## src/rtl/pwm_capture_if.sv

```systemverilog
// Signal bundle between a PWM capture block and whoever drives its time base,
// observed waveform and start request.
interface pwm_capture_if #(
  parameter int WIDTH = 13
);
  logic [WIDTH-1:0] TIME_CNT;
  logic             PWM_IN;
  logic             START;
  logic             BUSY;
  logic             VALID;
  logic [WIDTH-1:0] RISE_OUT;
  logic [WIDTH-1:0] FALL_OUT;
  logic             FULL_WIDTH_OUT;
  logic             ERR;

  modport master (
    output TIME_CNT, PWM_IN, START,
    input  BUSY, VALID, RISE_OUT, FALL_OUT, FULL_WIDTH_OUT, ERR
  );

  modport slave (
    input  TIME_CNT, PWM_IN, START,
    output BUSY, VALID, RISE_OUT, FALL_OUT, FULL_WIDTH_OUT, ERR
  );
endinterface

```

## src/rtl/pwm_capture.sv

```systemverilog
// Recovers rise/fall times of one PWM period against the shared time base.
// Define PWM_CAPTURE_CONTINUOUS_EN to re-measure every period after one START.
module pwm_capture #(
  parameter int WIDTH   = 13,
  parameter int LATENCY = 1
) (
  input  logic          CLK,
  input  logic          RST_N,
  pwm_capture_if.slave  bus
);
  localparam logic [WIDTH-1:0] T_MAX = '1;

  typedef enum logic [1:0] {S_IDLE, S_ARM, S_MEASURE, S_DONE} state_t;

  state_t           state_reg, state_next;
  logic [WIDTH-1:0] t_a;
  logic             p_prev_reg;
  logic [1:0]       rise_cnt_reg, rise_cnt_next;
  logic [1:0]       fall_cnt_reg, fall_cnt_next;
  logic [WIDTH-1:0] rise_time_reg, rise_time_next;
  logic [WIDTH-1:0] fall_time_reg, fall_time_next;
  logic [WIDTH-1:0] rise_out_reg, fall_out_reg;
  logic             full_out_reg, err_out_reg;
  logic [WIDTH-1:0] cls_rise, cls_fall;
  logic             cls_full, cls_err;
  logic             rise_edge, fall_edge;
  logic             busy, valid, proc, clear, last_sample;

  // Align the time base with the pipeline that produced PWM_IN.
  if (LATENCY == 0) begin : g_no_dly
    assign t_a = bus.TIME_CNT;
  end else begin : g_dly
    logic [WIDTH-1:0] dly_reg [LATENCY];
    always_ff @(posedge CLK) begin
      if (!RST_N) begin
        for (int i = 0; i < LATENCY; i++) dly_reg[i] <= '0;
      end else begin
        dly_reg[0] <= bus.TIME_CNT;
        for (int i = 1; i < LATENCY; i++) dly_reg[i] <= dly_reg[i-1];
      end
    end
    assign t_a = dly_reg[LATENCY-1];
  end

  assign rise_edge = bus.PWM_IN & ~p_prev_reg;
  assign fall_edge = ~bus.PWM_IN & p_prev_reg;

  always_ff @(posedge CLK) begin
    if (!RST_N) state_reg <= S_IDLE;
    else        state_reg <= state_next;
  end

  always_comb begin
    state_next  = state_reg;
    busy        = 1'b1;
    valid       = 1'b0;
    proc        = 1'b0;
    clear       = 1'b0;
    last_sample = 1'b0;
    case (state_reg)
      S_IDLE: begin
        busy = 1'b0;
        if (bus.START) state_next = S_ARM;
      end
      S_ARM: begin
        if (t_a == T_MAX) begin
          state_next = S_MEASURE;
          clear      = 1'b1;
        end
      end
      S_MEASURE: begin
        proc = 1'b1;
        if (t_a == T_MAX) begin
          state_next  = S_DONE;
          last_sample = 1'b1;
          clear       = 1'b1;
        end
      end
      S_DONE: begin
        valid = 1'b1;
`ifdef PWM_CAPTURE_CONTINUOUS_EN
        // The DONE cycle carries the t_a=0 sample of the next period.
        state_next = S_MEASURE;
        proc       = 1'b1;
`else
        state_next = S_IDLE;
`endif
      end
      default: state_next = S_IDLE;
    endcase
  end

  always_comb begin
    rise_cnt_next  = rise_cnt_reg;
    fall_cnt_next  = fall_cnt_reg;
    rise_time_next = rise_time_reg;
    fall_time_next = fall_time_reg;
    if (rise_edge) begin
      if (rise_cnt_reg == 2'd0) rise_time_next = t_a;
      if (rise_cnt_reg != 2'd3) rise_cnt_next  = rise_cnt_reg + 2'd1;
    end
    if (fall_edge) begin
      if (fall_cnt_reg == 2'd0) fall_time_next = t_a;
      if (fall_cnt_reg != 2'd3) fall_cnt_next  = fall_cnt_reg + 2'd1;
    end
  end

  // Classify from the next-state counts so the final sample's edge is included.
  always_comb begin
    cls_rise = '0;
    cls_fall = '0;
    cls_full = 1'b0;
    cls_err  = 1'b0;
    if (rise_cnt_next == 2'd1 && fall_cnt_next == 2'd1) begin
      cls_rise = rise_time_next;
      cls_fall = fall_time_next;
    end else if (rise_cnt_next == 2'd0 && fall_cnt_next == 2'd0) begin
      cls_full = bus.PWM_IN;
    end else begin
      cls_err  = 1'b1;
      cls_rise = rise_time_next;
      cls_fall = fall_time_next;
    end
  end

  always_ff @(posedge CLK) begin
    if (!RST_N) begin
      p_prev_reg    <= 1'b0;
      rise_cnt_reg  <= '0;
      fall_cnt_reg  <= '0;
      rise_time_reg <= '0;
      fall_time_reg <= '0;
      rise_out_reg  <= '0;
      fall_out_reg  <= '0;
      full_out_reg  <= 1'b0;
      err_out_reg   <= 1'b0;
    end else begin
      p_prev_reg <= bus.PWM_IN;
      if (last_sample) begin
        rise_out_reg <= cls_rise;
        fall_out_reg <= cls_fall;
        full_out_reg <= cls_full;
        err_out_reg  <= cls_err;
      end
      if (clear) begin
        rise_cnt_reg  <= '0;
        fall_cnt_reg  <= '0;
        rise_time_reg <= '0;
        fall_time_reg <= '0;
      end else if (proc) begin
        rise_cnt_reg  <= rise_cnt_next;
        fall_cnt_reg  <= fall_cnt_next;
        rise_time_reg <= rise_time_next;
        fall_time_reg <= fall_time_next;
      end
    end
  end

  assign bus.BUSY           = busy;
  assign bus.VALID          = valid;
  assign bus.RISE_OUT       = rise_out_reg;
  assign bus.FALL_OUT       = fall_out_reg;
  assign bus.FULL_WIDTH_OUT = full_out_reg;
  assign bus.ERR            = err_out_reg;
endmodule

```

## src/flat_wrapper.sv

```systemverilog
// flat-port wrapper written by rule: the top's interface ports become plain ports
module pwm_capture_flat 
#(
  parameter int WIDTH   = 13,
  parameter int LATENCY = 1
)
  (CLK, RST_N, bus_TIME_CNT, bus_PWM_IN, bus_START, bus_BUSY, bus_VALID, bus_RISE_OUT, bus_FALL_OUT, bus_FULL_WIDTH_OUT, bus_ERR);
  pwm_capture_if #(.WIDTH(WIDTH)) bus_i ();
  input  logic CLK;
  input  logic RST_N;
  input wire logic [$bits(bus_i.TIME_CNT)-1:0] bus_TIME_CNT;
  input wire logic [$bits(bus_i.PWM_IN)-1:0] bus_PWM_IN;
  input wire logic [$bits(bus_i.START)-1:0] bus_START;
  output wire logic [$bits(bus_i.BUSY)-1:0] bus_BUSY;
  output wire logic [$bits(bus_i.VALID)-1:0] bus_VALID;
  output wire logic [$bits(bus_i.RISE_OUT)-1:0] bus_RISE_OUT;
  output wire logic [$bits(bus_i.FALL_OUT)-1:0] bus_FALL_OUT;
  output wire logic [$bits(bus_i.FULL_WIDTH_OUT)-1:0] bus_FULL_WIDTH_OUT;
  output wire logic [$bits(bus_i.ERR)-1:0] bus_ERR;
  assign bus_i.TIME_CNT = bus_TIME_CNT;
  assign bus_i.PWM_IN = bus_PWM_IN;
  assign bus_i.START = bus_START;
  assign bus_BUSY = bus_i.BUSY;
  assign bus_VALID = bus_i.VALID;
  assign bus_RISE_OUT = bus_i.RISE_OUT;
  assign bus_FALL_OUT = bus_i.FALL_OUT;
  assign bus_FULL_WIDTH_OUT = bus_i.FULL_WIDTH_OUT;
  assign bus_ERR = bus_i.ERR;
  pwm_capture #(.WIDTH(WIDTH), .LATENCY(LATENCY)) u_core (.CLK(CLK), .RST_N(RST_N), .bus(bus_i));
endmodule
```

## config.mk

```make
export PLATFORM = asap7
export DESIGN_NAME = pwm_capture_flat
export DESIGN_NICKNAME = d
export VERILOG_FILES = /design/src/rtl/pwm_capture_if.sv /design/src/rtl/pwm_capture.sv /design/src/flat_wrapper.sv
export SDC_FILE = /design/constraint.sdc
export NUM_CORES = 1
export LEC_CHECK = 0
export BUFFER_PORTS_ARGS = -buffer_cell BUFx2_ASAP7_75t_R
export CORE_MARGIN = 1.2
export CORE_UTILIZATION = 40
export CORNER = TC
export DETAILED_ROUTE_END_ITERATION = 6
export PLACE_DENSITY = 0.65
export SKIP_LAST_GASP = 1
export SLEW_MARGIN = 25
export SYNTH_ARGS = -nofsm -noshare
export SYNTH_HDL_FRONTEND = slang
export SYNTH_SLANG_ARGS = --single-unit
```

## constraint.sdc

```tcl
# times in ps, capacitances in fF
create_clock -name CLK -period 400 [get_ports CLK]
set_clock_uncertainty 20 [all_clocks]
set_input_delay 40 -clock CLK [delete_from_list [all_inputs] [get_ports CLK]]
set_output_delay 40 -clock CLK [all_outputs]
set_load 2 [all_outputs]
```

# ---- Word-level counts from Yosys, hierarchy flattened
# Memory sizes are Yosys's and may differ from the RTL's.
# Cells that the tools add are included.
dict set report classes {
  n_eq_ne 11
  reduce_logical 11
  muxes 30
  n_addsub 2
  bitwise 5
}
# op n
set op_table {}
lappend op_table {{2-to-1 mux 13 bit} 9}
lappend op_table {{2-to-1 mux 2 bit} 7}
lappend op_table {{== test 13 bit, second input constant} 1}
lappend op_table {{2-to-1 mux 1 bit} 13}
lappend op_table {{OR reduction 13 bit} 1}
lappend op_table {{logical NOT 2 bit} 5}
lappend op_table {{one-hot mux 2 bit (4 select lines)} 1}
lappend op_table {{== test 2 x 1 -> 1 bit, second input constant} 3}
lappend op_table {{!= test 2 bit, second input constant} 3}
lappend op_table {{adder 2 x 1 -> 2 bit, second input constant} 2}
lappend op_table {{== test 2 bit, second input constant} 2}
lappend op_table {{!= test 2 x 1 -> 1 bit, second input constant} 2}
lappend op_table {{OR reduction 2 bit} 2}
lappend op_table {{NOT 1 bit} 3}
lappend op_table {{AND reduction 3 bit} 1}
lappend op_table {{bitwise AND 1 bit} 2}
lappend op_table {{logical AND 1 bit} 2}
dict set report totals {
  reg_bits 61
  input_bits 17
  mem_bits_rw 13
  n_memories 1
}
# memory depth width rd rd_clocked_by_memory_dff write_ports line
set memory_table {}
lappend memory_table {u_core.g_dly.dly_reg 1 13 1 0 1 pwm_capture.sv:33} ;# logic [WIDTH-1:0] dly_reg [LATENCY];

# ---- Logic depth before layout (Yosys ltp)
# Gate-level depths: netlist (run 1).
dict set report logic_depth {
  depth_word 7
  depth_mapped 7
  ltp_nobuf 4
}

# ---- Worst setup path after synthesis (run 1)
# OpenSTA, ideal clock, no wires.
dict set report synth_timing {
  kind {register -> register}
  start {reg u_core.p_prev_reg}
  end {reg u_core.fall_time_reg[5]}
  stages_incl_launch_ff 7
  period_less_slack_ps 281.6
  setup_ps 20.1
  path_buffers 2
  arrival_ps 241.5
  setup_slack_ps 118.4
  required_time_ps 359.9
  path_cell_list {DFFHQNx1 -> OR2x2 -> OR4x1 -> BUFx3 -> BUFx3 -> NAND2x1 -> OA211x2}
}
dict set report synth_via {
  elab_chain_cells 2
}
# item line
set synth_lines {}
lappend synth_lines {{from (decl)} pwm_capture.sv:17} ;# logic p_prev_reg;
lappend synth_lines {{from (signal assigned)} pwm_capture.sv:138} ;# p_prev_reg <= bus.PWM_IN;
lappend synth_lines {{bitwise AND 1 bit} pwm_capture.sv:46} ;# assign fall_edge = ~bus.PWM_IN & p_prev_reg;
lappend synth_lines {{2-to-1 mux 13 bit} pwm_capture.sv:102} ;# if (fall_edge) begin
lappend synth_lines {{to (signal assigned)} pwm_capture.sv:154} ;# fall_time_reg <= fall_time_next;
lappend synth_lines {{to (decl)} pwm_capture.sv:21} ;# logic [WIDTH-1:0] fall_time_reg, fall_time_next;
# Every way passes these cells.
# A chain may end at the register's enable or synchronous reset.

# ---- Final worst setup path (run 1)
dict set report layout_timing {
  start {mem u_core.g_dly.dly_reg[0][0]}
  end {reg u_core.rise_time_reg[5]}
}
dict set report layout_via {
  elab_chain_cells 5
}
# item line
set layout_lines {}
lappend layout_lines {{from (decl)} pwm_capture.sv:33}
lappend layout_lines {{memory (1 x 13 bit)} n/a}
lappend layout_lines {{== test 13 bit} {pwm_capture.sv:66, pwm_capture.sv:73}}
lappend layout_lines {{2-to-1 mux 1 bit} {pwm_capture.sv:66, pwm_capture.sv:73}}
lappend layout_lines {{2-to-1 mux 1 bit} n/a}
lappend layout_lines {{OR reduction 2 bit (no line)} n/a}
lappend layout_lines {{to (signal assigned)} pwm_capture.sv:153} ;# rise_time_reg <= rise_time_next;
lappend layout_lines {{to (decl)} pwm_capture.sv:20} ;# logic [WIDTH-1:0] rise_time_reg, rise_time_next;
# Every way passes these cells.

==> results of run 1 <==
-- synthesized netlist by cell type --
library cell | count | area, um2
AND2x2 | 15 | 1.31
AND4x1 | 3 | 0.306
AO21x1 | 14 | 1.22
AO22x1 | 14 | 1.84
AO31x2 | 1 | 0.233
AO32x1 | 13 | 1.52
AOI21x1 | 2 | 0.233
BUFx12f | 1 | 0.262
BUFx2 | 19 | 1.39
BUFx3 | 5 | 0.437
BUFx6f | 2 | 0.292
DFFHQNx1 | 74 | 21.6
INVx1 | 50 | 2.19
NAND2x1 | 45 | 3.94
NOR2x1 | 15 | 1.31
NOR3x1 | 1 | 0.160
OA211x2 | 29 | 3.38
OA21x2 | 4 | 0.408
OA22x2 | 1 | 0.146
OAI21x1 | 3 | 0.350
OR2x2 | 3 | 0.262
OR3x1 | 18 | 1.57
OR4x1 | 8 | 0.816
XNOR2x2 | 1 | 0.160
XOR2x2 | 2 | 0.321
-- worst paths after layout --
check,end,depth (start not counted),slack [ps],from
setup reg to reg,u_core.rise_time_reg[5]$_SDFFE_PP0P_,4,90,u_core.g_dly.dly_reg[0][0]$_SDFF_PN0_
hold reg to reg,u_core.bus.FALL_OUT[6]$_SDFFE_PN0P_,2,43,u_core.bus.FALL_OUT[6]$_SDFFE_PN0P_
hold / removal,u_core.g_dly.dly_reg[0][0]$_SDFF_PN0_,4,7,bus_TIME_CNT[0]
setup / recovery,u_core.rise_time_reg[5]$_SDFFE_PP0P_,4,90,u_core.g_dly.dly_reg[0][0]$_SDFF_PN0_
-- power by group through the flow --
stage	clock network [mW]	logic (mW)	registers, mW
after floorplan	0	0.0198	0.229
after global placement	0	0.0217	0.230
after detailed placement	0	0.0218	0.230
after CTS	0.169	0.0264	0.221
after global routing	0.177	0.0280	0.221
final	0.168	0.0264	0.221
-- what timing repair did --
item,in CTS,in global routing
setup buffers,0,0
hold buffers,29,0
hold endpoints to repair,15,0
-- cells by family after synthesis --
logic type             after synthesis  synth area share
buffers and inverters               77             0.100
XOR/XNOR                             3            0.0105
AND/OR/NAND/NOR                    108             0.212
AO/OA/AOI/OAI                       81             0.204
flip-flops                          74             0.473
-- critical path, stage by stage (launching register included) --
cell and delay (ps):
DFFHQNx1 57, OR4x1 38, OR4x1 65, OA21x2 61, OA211x2 57
-- per-layer routing --
| layer | global-route usage | routed length, um | up-vias |
|---|---|---|---|
| M1 | - | - | 1276 |
| M2 | 0.140 | 353 | 1581 |
| M3 | 0.114 | 362 | 122 |
| M4 | 0.0177 | 54 | 31 |
| M5 | 0.0255 | 28 | 0 |
| M6 | 0 | 0 | 0 |
| M7 | 0 | 0 | - |
-- stage by stage --
step            util  cells  worst slack (ps)  hold WS, ps  instance area (um2)
4_1_cts        0.478    490              91.2         5.73                 53.5
3_3_place_gp   0.440    445              99.7         42.6                 49.3
6_report       0.478    490              90.1         6.90                 53.5
3_5_place_dp   0.440    445              97.7         42.7                 49.3
2_1_floorplan      -    343               118         26.0                 45.6
5_1_grt        0.478    490              80.6         3.77                 53.5
-- cell type report --
cell class	instances	area share
tap	78	0.0425
inverter	50	0.0409
multi-input combinational	192	0.364
clock buffer	14	0.0357
clock inverter	2	0.00273
timing repair buffer	80	0.110
sequential	74	0.403
==> key figures, run 1 <==
Timing
  • Setup TNS: 0 ps
  • Final period utilization: 0.775
  • Minimum clock period: 310 ps
  • Final setup vio count: 0
  • FMAX: 3230 MHz
  • Worst slew pin tran: 86.9 ps
  • RSZ-0062 raised after global routing: no
  • Hold Fails Final Rpt: 0
  • Max-slew headroom: 0.728
  • Max Slew Vio Count: 0

Power
  • Clock share of power: 0.404
  • Sw Share: 0.222
  • Power per Cell Area: 7760 mW/mm2
  • Switching power: 0.0922 mW
  • Max IR drop VDD: 0.00264 V
  • Comb pwr share: 0.064
  • Reg power frac: 0.532
  • Leak: 49.1 nW
  • Final Power: 0.415 mW
  • P_int: 0.323 mW

Route
  • Iter 0 DRT Violations: 48
  • Routed Antenna Nets: 0
  • Drt pass-1 iters: 3
  • DRC Markers: 0
  • Routed wire length: 797 um
  • Via density: 6.14
  • DR vias: 3010
  • Wire length per cell: 1.63 um

Floorplan
  • Initial Utilization: 0.407
  • Floorplan die width: 13.1 um
  • Core area: 112 um2
  • Die ar.: 171 um2
  • Die height: 13.1 um
  • IO Pins: 47
  • # rows: 39

Place
  • Dpl hpwl: 554 um
  • Last weighted congestion value of the routability-driven placer: 0.526
  • Input/output buffers: 46

Clock tree
  • Root Driver: BUFx4
  • Clk slew on worst S/H paths: 24 ps
  • Worst-Skew Late Latency: 62 ps
  • Total CTS buffers: 9
  • Number of H-tree levels: 3
  • CTS Sinks: 74
  • Worst-case clock buffer depth: 2
  • CTS tree: built
  • CTS resizes: 0

Critical path
  • Worst endpoint required time: 436 ps
  • Crit end category: flip-flop
  • Worst Path Arrival: 346 ps
  • Startpoint Class: flip-flop
  • Crit Path Category: reg2reg
  • Max FO, Critical Path: 29

GRT
  • Vias in the first global route: 2850
  • Total grt overflow: 0
  • First-pass GRT wire length: 1310 um
  • Largest net degree at the start of global routing: 30
  • Overall routing resource usage: 0.0605

Cells and area
  • Commonest non-fill, non-tap cell in the layout: BUFx2
  • Share of cells above drive strength 1: 0.369
  • Area growth from synthesis to layout: 17.2%
  • Most frequent cells in the layout: 75 x BUFx2, 74 x DFFHQNx1, 50 x INVx1, 45 x NAND2x1, 29 x OA211x2
  • Fillers: 586
  • Fin nets: 424
  • # diodes: 0
  • FF/Latch Area: 21.6 um2
  • Multi-input gate area: 19.5 um2

Job
  • Maxcap violations: 0

Synth
  • Share of the yosys chip area belonging to registers: 0.473
  • Synth Cell Area: 45.6 um2
  • Synth Register Bits: 74
  • Syn Area/Cell: 0.133 um2
  • Yosys cell types: 25
  • Synth Warn #: 1
  • Mapped Nets: 360
  • Mapped Cells: 343

Status
  • Status: completed

Min path
  • Hold Path Class: in2reg
Note: power is estimated with default switching activity, not from simulation.
==> inputs of run 2 (changes only) <==
--- a/config.mk
+++ b/config.mk
@@ -10,7 +10,7 @@
 export CORE_UTILIZATION = 40
 export CORNER = TC
 export DETAILED_ROUTE_END_ITERATION = 6
-export PLACE_DENSITY = 0.65
+export PLACE_DENSITY = 0.67
 export SKIP_LAST_GASP = 1
 export SLEW_MARGIN = 25
 export SYNTH_ARGS = -nofsm -noshare
==> constraint.sdc (replaced) <==
# times in ps, capacitances in fF
create_clock -name CLK -period 250 [get_ports CLK]
set_clock_uncertainty 20 [all_clocks]
set_input_delay 25 -clock CLK [delete_from_list [all_inputs] [get_ports CLK]]
set_output_delay 25 -clock CLK [all_outputs]
set_load 2 [all_outputs]
==> key figures, run 2 (synthesized netlist as in run 1, its figures left out) <==
Timing
  • Setup TNS: -1256 ps
  • FMAX: 3570 MHz
  • Max Slew Vio Count: 0
  • RSZ-0062 raised after global routing: yes
  • Max-slew headroom: 0.755
  • Hold Fails Final Rpt: 0
  • Final worst slack: -30.0 ps
  • Final period utilization: 1.12
  • Worst slew pin tran: 78.3 ps
  • Final setup vio count: 59
  • Worst hold slack: 7.98 ps
  • Minimum clock period: 280 ps

Place
  • Last weighted congestion value of the routability-driven placer: 0.544
  • Dpl hpwl: 573 um
  • DP Worst Slack: -29.0 ps
  • Input/output buffers: 46

Route
  • DRC Markers: 0
  • Drt pass-1 iters: 4
  • Routed Antenna Nets: 0
  • Routed wire length: 909 um
  • Iter 0 DRT Violations: 98
  • Wire length per cell: 1.66 um
  • Via density: 6.18
  • DR vias: 3386

Critical path
  • Max FO, Critical Path: 6
  • WP buf/inv: 2
  • CP most frequent cell: OR4x1
  • CP max stage delay: 58 ps
  • Crit Path Category: reg2reg
  • Slowest cell on crit path: DFFHQNx1
  • Worst endpoint required time: 288 ps
  • Largest delay share family, worst path: simple AND/OR/NAND/NOR gates
  • Worst Path Arrival: 318 ps
  • Crit end category: flip-flop
  • Worst path cell trace: OR4x1 > OR4x1 > BUFx3 > BUFx6f > OA22x2 > OA211x2
  • Startpoint Class: flip-flop

Power
  • P_int: 0.571 mW
  • Power per Cell Area: 12200 mW/mm2
  • Reg power frac: 0.482
  • Switching power: 0.160 mW
  • Sw Share: 0.219
  • Comb pwr share: 0.081
  • Leak: 60.2 nW
  • Max IR drop VDD: 0.00453 V
  • Clock share of power: 0.437

Floorplan
  • Die height: 13.1 um
  • Die ar.: 171 um2
  • Core area: 112 um2
  • # rows: 39
  • IO Pins: 47
  • Initial Utilization: 0.407
  • Floorplan die width: 13.1 um

GRT
  • First-pass GRT wire length: 1450 um
  • Largest net degree at the start of global routing: 27
  • Total grt overflow: 0
  • Overall routing resource usage: 0.0668
  • Vias in the first global route: 3145

Cells and area
  • Fin nets: 482
  • # diodes: 0
  • Commonest non-fill, non-tap cell in the layout: BUFx2
  • Area growth from synthesis to layout: 31.5%
  • Most frequent cells in the layout: 90 x BUFx2, 73 x DFFHQNx1, 50 x INVx1, 44 x NAND2x1, 32 x BUFx3
  • Share of cells above drive strength 1: 0.470

Clock tree
  • Clk slew on worst S/H paths: 24 ps
  • CTS tree: built
  • Root Driver: BUFx4
  • Number of H-tree levels: 3
  • Worst-Skew Late Latency: 63 ps
  • Worst-case clock buffer depth: 2
  • CTS Sinks: 74
  • Total CTS buffers: 9

Job
  • Maxcap violations: 0

Min path
  • Hold Path Class: in2reg

Status
  • Violated checks: setup timing
  • Status: finished with violations
-- run 2: path summary, 6_finish.rpt --
check / to / start / slack, ps / cells after the start
hold / removal: u_core.g_dly.dly_reg[0][6]$_SDFF_PN0_ / bus_TIME_CNT[6] / 8 / 5
hold reg to reg: u_core.bus.FALL_OUT[11]$_SDFFE_PN0P_ / u_core.bus.FALL_OUT[11]$_SDFFE_PN0P_ / 44 / 2
setup reg to reg: u_core.state_reg[0]$_SDFFE_PN0P_ / u_core.g_dly.dly_reg[0][2]$_SDFF_PN0_ / -30 / 6
setup / recovery: u_core.state_reg[0]$_SDFFE_PN0P_ / u_core.g_dly.dly_reg[0][2]$_SDFF_PN0_ / -30 / 6
-- run 2: repair_timing --
item	CTS	global route
endpoints found under the setup margin	60	60
gates resized for setup	8	8
pin swaps	12	8
endpoints found under the hold margin	18	0
setup buffers	7	3
gates cloned	6	1
hold buffers	45	0
-- run 2: worst register-to-register path, stage by stage (launching register included) --
cell and delay (ps):
DFFHQNx1 58, OR4x1 41, OR4x1 46, BUFx3 28, BUFx6f 21, OA22x2 26, OA211x2 34
-- run 2: cell type report --
cell class | count | area [um2]
timing repair buffer | 132 | 10.8
inverter | 50 | 2.19
clock buffer | 14 | 2.32
sequential | 74 | 21.6
tap | 78 | 2.27
multi-input combinational | 198 | 20.4
clock inverter | 2 | 0.394
fill | 564 | 52.0
-- run 2: layer usage --
| layer | wire [um] | GRT usage | vias up | share of wire |
|---|---|---|---|---|
| M4 | 67 | 0.0184 | 30 | 0.074 |
| M7 | 0 | 0 | - | 0 |
| M6 | 0 | 0 | 0 | 0 |
| M2 | 376 | 0.150 | 1803 | 0.41 |
| M1 | - | - | 1403 | - |
| M3 | 433 | 0.129 | 150 | 0.48 |
| M5 | 31 | 0.0289 | 0 | 0.034 |
-- run 2: power groups by stage --
stage | sequential, mW | combinational (mW) | clock [mW]
after floorplan | 0.367 | 0.0329 | 0
after global routing | 0.353 | 0.0617 | 0.333
final | 0.353 | 0.0590 | 0.319
after CTS | 0.353 | 0.0576 | 0.321
after detailed placement | 0.368 | 0.0418 | 0
after global placement | 0.368 | 0.0416 | 0
-- run 2: through the flow --
stage / util / instances / power [mW] / area, um2
2_1_floorplan: - / 343 / 0.400 / 46.2
3_3_place_gp: 0.465 / 470 / 0.409 / 52.1
3_5_place_dp: 0.465 / 470 / 0.410 / 52.1
4_1_cts: 0.531 / 544 / 0.731 / 59.5
5_1_grt: 0.536 / 548 / 0.747 / 60.0
6_report: 0.536 / 548 / 0.731 / 60.0
==> inputs of run 3 (changes only) <==
--- a/config.mk
+++ b/config.mk
@@ -6,7 +6,6 @@
 export NUM_CORES = 1
 export LEC_CHECK = 0
 export BUFFER_PORTS_ARGS = -buffer_cell BUFx2_ASAP7_75t_R
-export CORE_MARGIN = 1.2
 export CORE_UTILIZATION = 40
 export CORNER = TC
 export DETAILED_ROUTE_END_ITERATION = 6
==> key figures, run 3 (synthesized netlist as in run 1, its figures left out) <==
Status
  • Status: finished with violations
  • Violated checks: setup timing

Critical path
  • Reg2reg end: u_core.bus.FALL_OUT[7]$_SDFFE_PN0P_
  • CP max stage delay: 56 ps
  • Largest delay share family, worst path: simple AND/OR/NAND/NOR gates
  • Worst path cell trace: OR4x1 > OR4x1 > BUFx3 > NOR3x2 > BUFx3 > AO32x1
  • Reg-to-Reg Start: u_core.g_dly.dly_reg[0][5]$_SDFF_PN0_
  • Max FO, Critical Path: 5
  • Worst Path Arrival: 309 ps
  • Cells on worst reg2reg path: 6
  • Crit end category: flip-flop
  • WP buf/inv: 2
  • R2R Setup Slk: -27 ps
  • Crit Path Category: reg2reg
  • Worst endpoint required time: 281 ps
  • Slowest cell on crit path: DFFHQNx1
  • Startpoint Class: flip-flop

Clock tree
  • Total CTS buffers: 9
  • Clk slew on worst S/H paths: 25 ps
  • Worst-Skew Late Latency: 63 ps
  • Worst-case clock buffer depth: 2
  • CTS Sinks: 74
  • Root Driver: BUFx4
  • CTS tree: built
  • Number of H-tree levels: 3

Power
  • Max IR drop VDD: 0.00489 V
  • Final Power: 0.713 mW
  • Power per Cell Area: 12100 mW/mm2
  • Leak: 58.1 nW

GRT
  • Total grt overflow: 0
  • First-pass GRT wire length: 1430 um
  • Largest net degree at the start of global routing: 28
  • Overall routing resource usage: 0.0687
  • Vias in the first global route: 3173

Min path
  • Hold Path Class: in2reg
  • Worst hold path startpoint: bus_TIME_CNT[6]
  • WHS Endpoint: u_core.g_dly.dly_reg[0][6]$_SDFF_PN0_
  • Hold depth: 5

Floorplan
  • Initial Utilization: 0.407
  • IO Pins: 47
  • # rows: 39
  • Die height: 12.7 um
  • Floorplan die width: 12.7 um
  • Core area: 112 um2
  • Die ar.: 161 um2

Timing
  • Final period utilization: 1.11
  • Max Slew Vio Count: 0
  • Worst slew pin tran: 80.5 ps
  • Final setup vio count: 60
  • RSZ-0062 raised after global routing: yes
  • Final worst slack: -27.5 ps
  • Minimum clock period: 277 ps
  • Hold Fails Final Rpt: 0
  • Max-slew headroom: 0.749
  • FMAX: 3600 MHz

Place
  • DP Worst Slack: -27.5 ps
  • Dpl hpwl: 571 um
  • Last weighted congestion value of the routability-driven placer: 0.541
  • Input/output buffers: 46

Route
  • DR vias: 3324
  • Iter 0 DRT Violations: 46
  • Drt pass-1 iters: 4
  • DRC Markers: 0
  • Routed Antenna Nets: 0
  • Routed wire length: 868 um
  • Via density: 6.17
  • Wire length per cell: 1.61 um

Cells and area
  • Fin nets: 473
  • Most frequent cells in the layout: 90 x BUFx2, 74 x DFFHQNx1, 50 x INVx1, 43 x NAND2x1, 29 x OA211x2
  • Share of cells above drive strength 1: 0.443
  • Area growth from synthesis to layout: 28.6%
  • # diodes: 0
  • Commonest non-fill, non-tap cell in the layout: BUFx2
  • Layout Utilization: 0.524

Job
  • Maxcap violations: 0
run 3: area by class of cell:
class	instances	area (um2)
inverters	50	2.19
flip-flops and latches	74	21.6
repair buffers	127	10.3
multi-input cells	194	19.9
well taps	78	2.27
fillers	577	53.3
clock inverters	3	0.262
clock buffers	13	2.11
run 3: worst min-delay path: stages:
cell and delay [ps]:
BUFx2 15, BUFx2 17, BUFx2 17, AND2x2 17, BUFx2 17
run 3: per-layer routing:
layer | up-vias | GRT usage | wire, um
M1 | 1377 | - | -
M2 | 1756 | 0.151 | 352
M3 | 160 | 0.135 | 415
M4 | 28 | 0.0263 | 70
M5 | 3 | 0.0246 | 27
M6 | 0 | 0 | 2
M7 | - | 0 | 0
run 3: stage by stage:
step / instance area, um2 / hold slack [ps] / setup TNS, ps / cells
2_1_floorplan: 46.2 / 11.0 / -812 / 343
3_3_place_gp: 52.1 / 27.7 / -1218 / 470
3_5_place_dp: 52.1 / 27.7 / -1322 / 470
4_1_cts: 58.5 / 6.07 / -1109 / 538
5_1_grt: 58.7 / 3.71 / -1598 / 539
6_report: 58.7 / 7.80 / -1129 / 539
run 3: how the worst max path moves through the flow:
stage | start | endpoint | slack [ps] | cells past startpoint
after detailed placement | u_core.g_dly.dly_reg[0][5]$_SDFF_PN0_ | u_core.fall_time_reg[8]$_SDFFE_PP0P_ | -28 | 4
after CTS | u_core.g_dly.dly_reg[0][2]$_SDFF_PN0_ | u_core.bus.FALL_OUT[5]$_SDFFE_PN0P_ | -28 | 6
after floorplan | u_core.g_dly.dly_reg[0][5]$_SDFF_PN0_ | u_core.fall_time_reg[0]$_SDFFE_PP0P_ | -26 | 7
after global routing | u_core.g_dly.dly_reg[0][5]$_SDFF_PN0_ | u_core.bus.FALL_OUT[12]$_SDFFE_PN0P_ | -37 | 6
after global placement | u_core.g_dly.dly_reg[0][5]$_SDFF_PN0_ | u_core.fall_time_reg[11]$_SDFFE_PP0P_ | -26 | 4
final | u_core.g_dly.dly_reg[0][5]$_SDFF_PN0_ | u_core.bus.FALL_OUT[7]$_SDFFE_PN0P_ | -27 | 6
run 3: report_power, final:
| group | total (mW) | switching [mW] | internal (mW) |
|---|---|---|---|
| Clock | 0.304 | 0.130 | 0.174 |
| Sequential | 0.353 | 0.00234 | 0.350 |
| Combinational | 0.0563 | 0.0263 | 0.0299 |
run 3: timing repair:
action	4_1_cts	5_1_grt
pin swaps	6	2
setup endpoints to repair	60	62
resized for setup	3	4
hold endpoints to repair	18	0
hold buffers	46	0
gates cloned	3	0
setup buffers	3	1
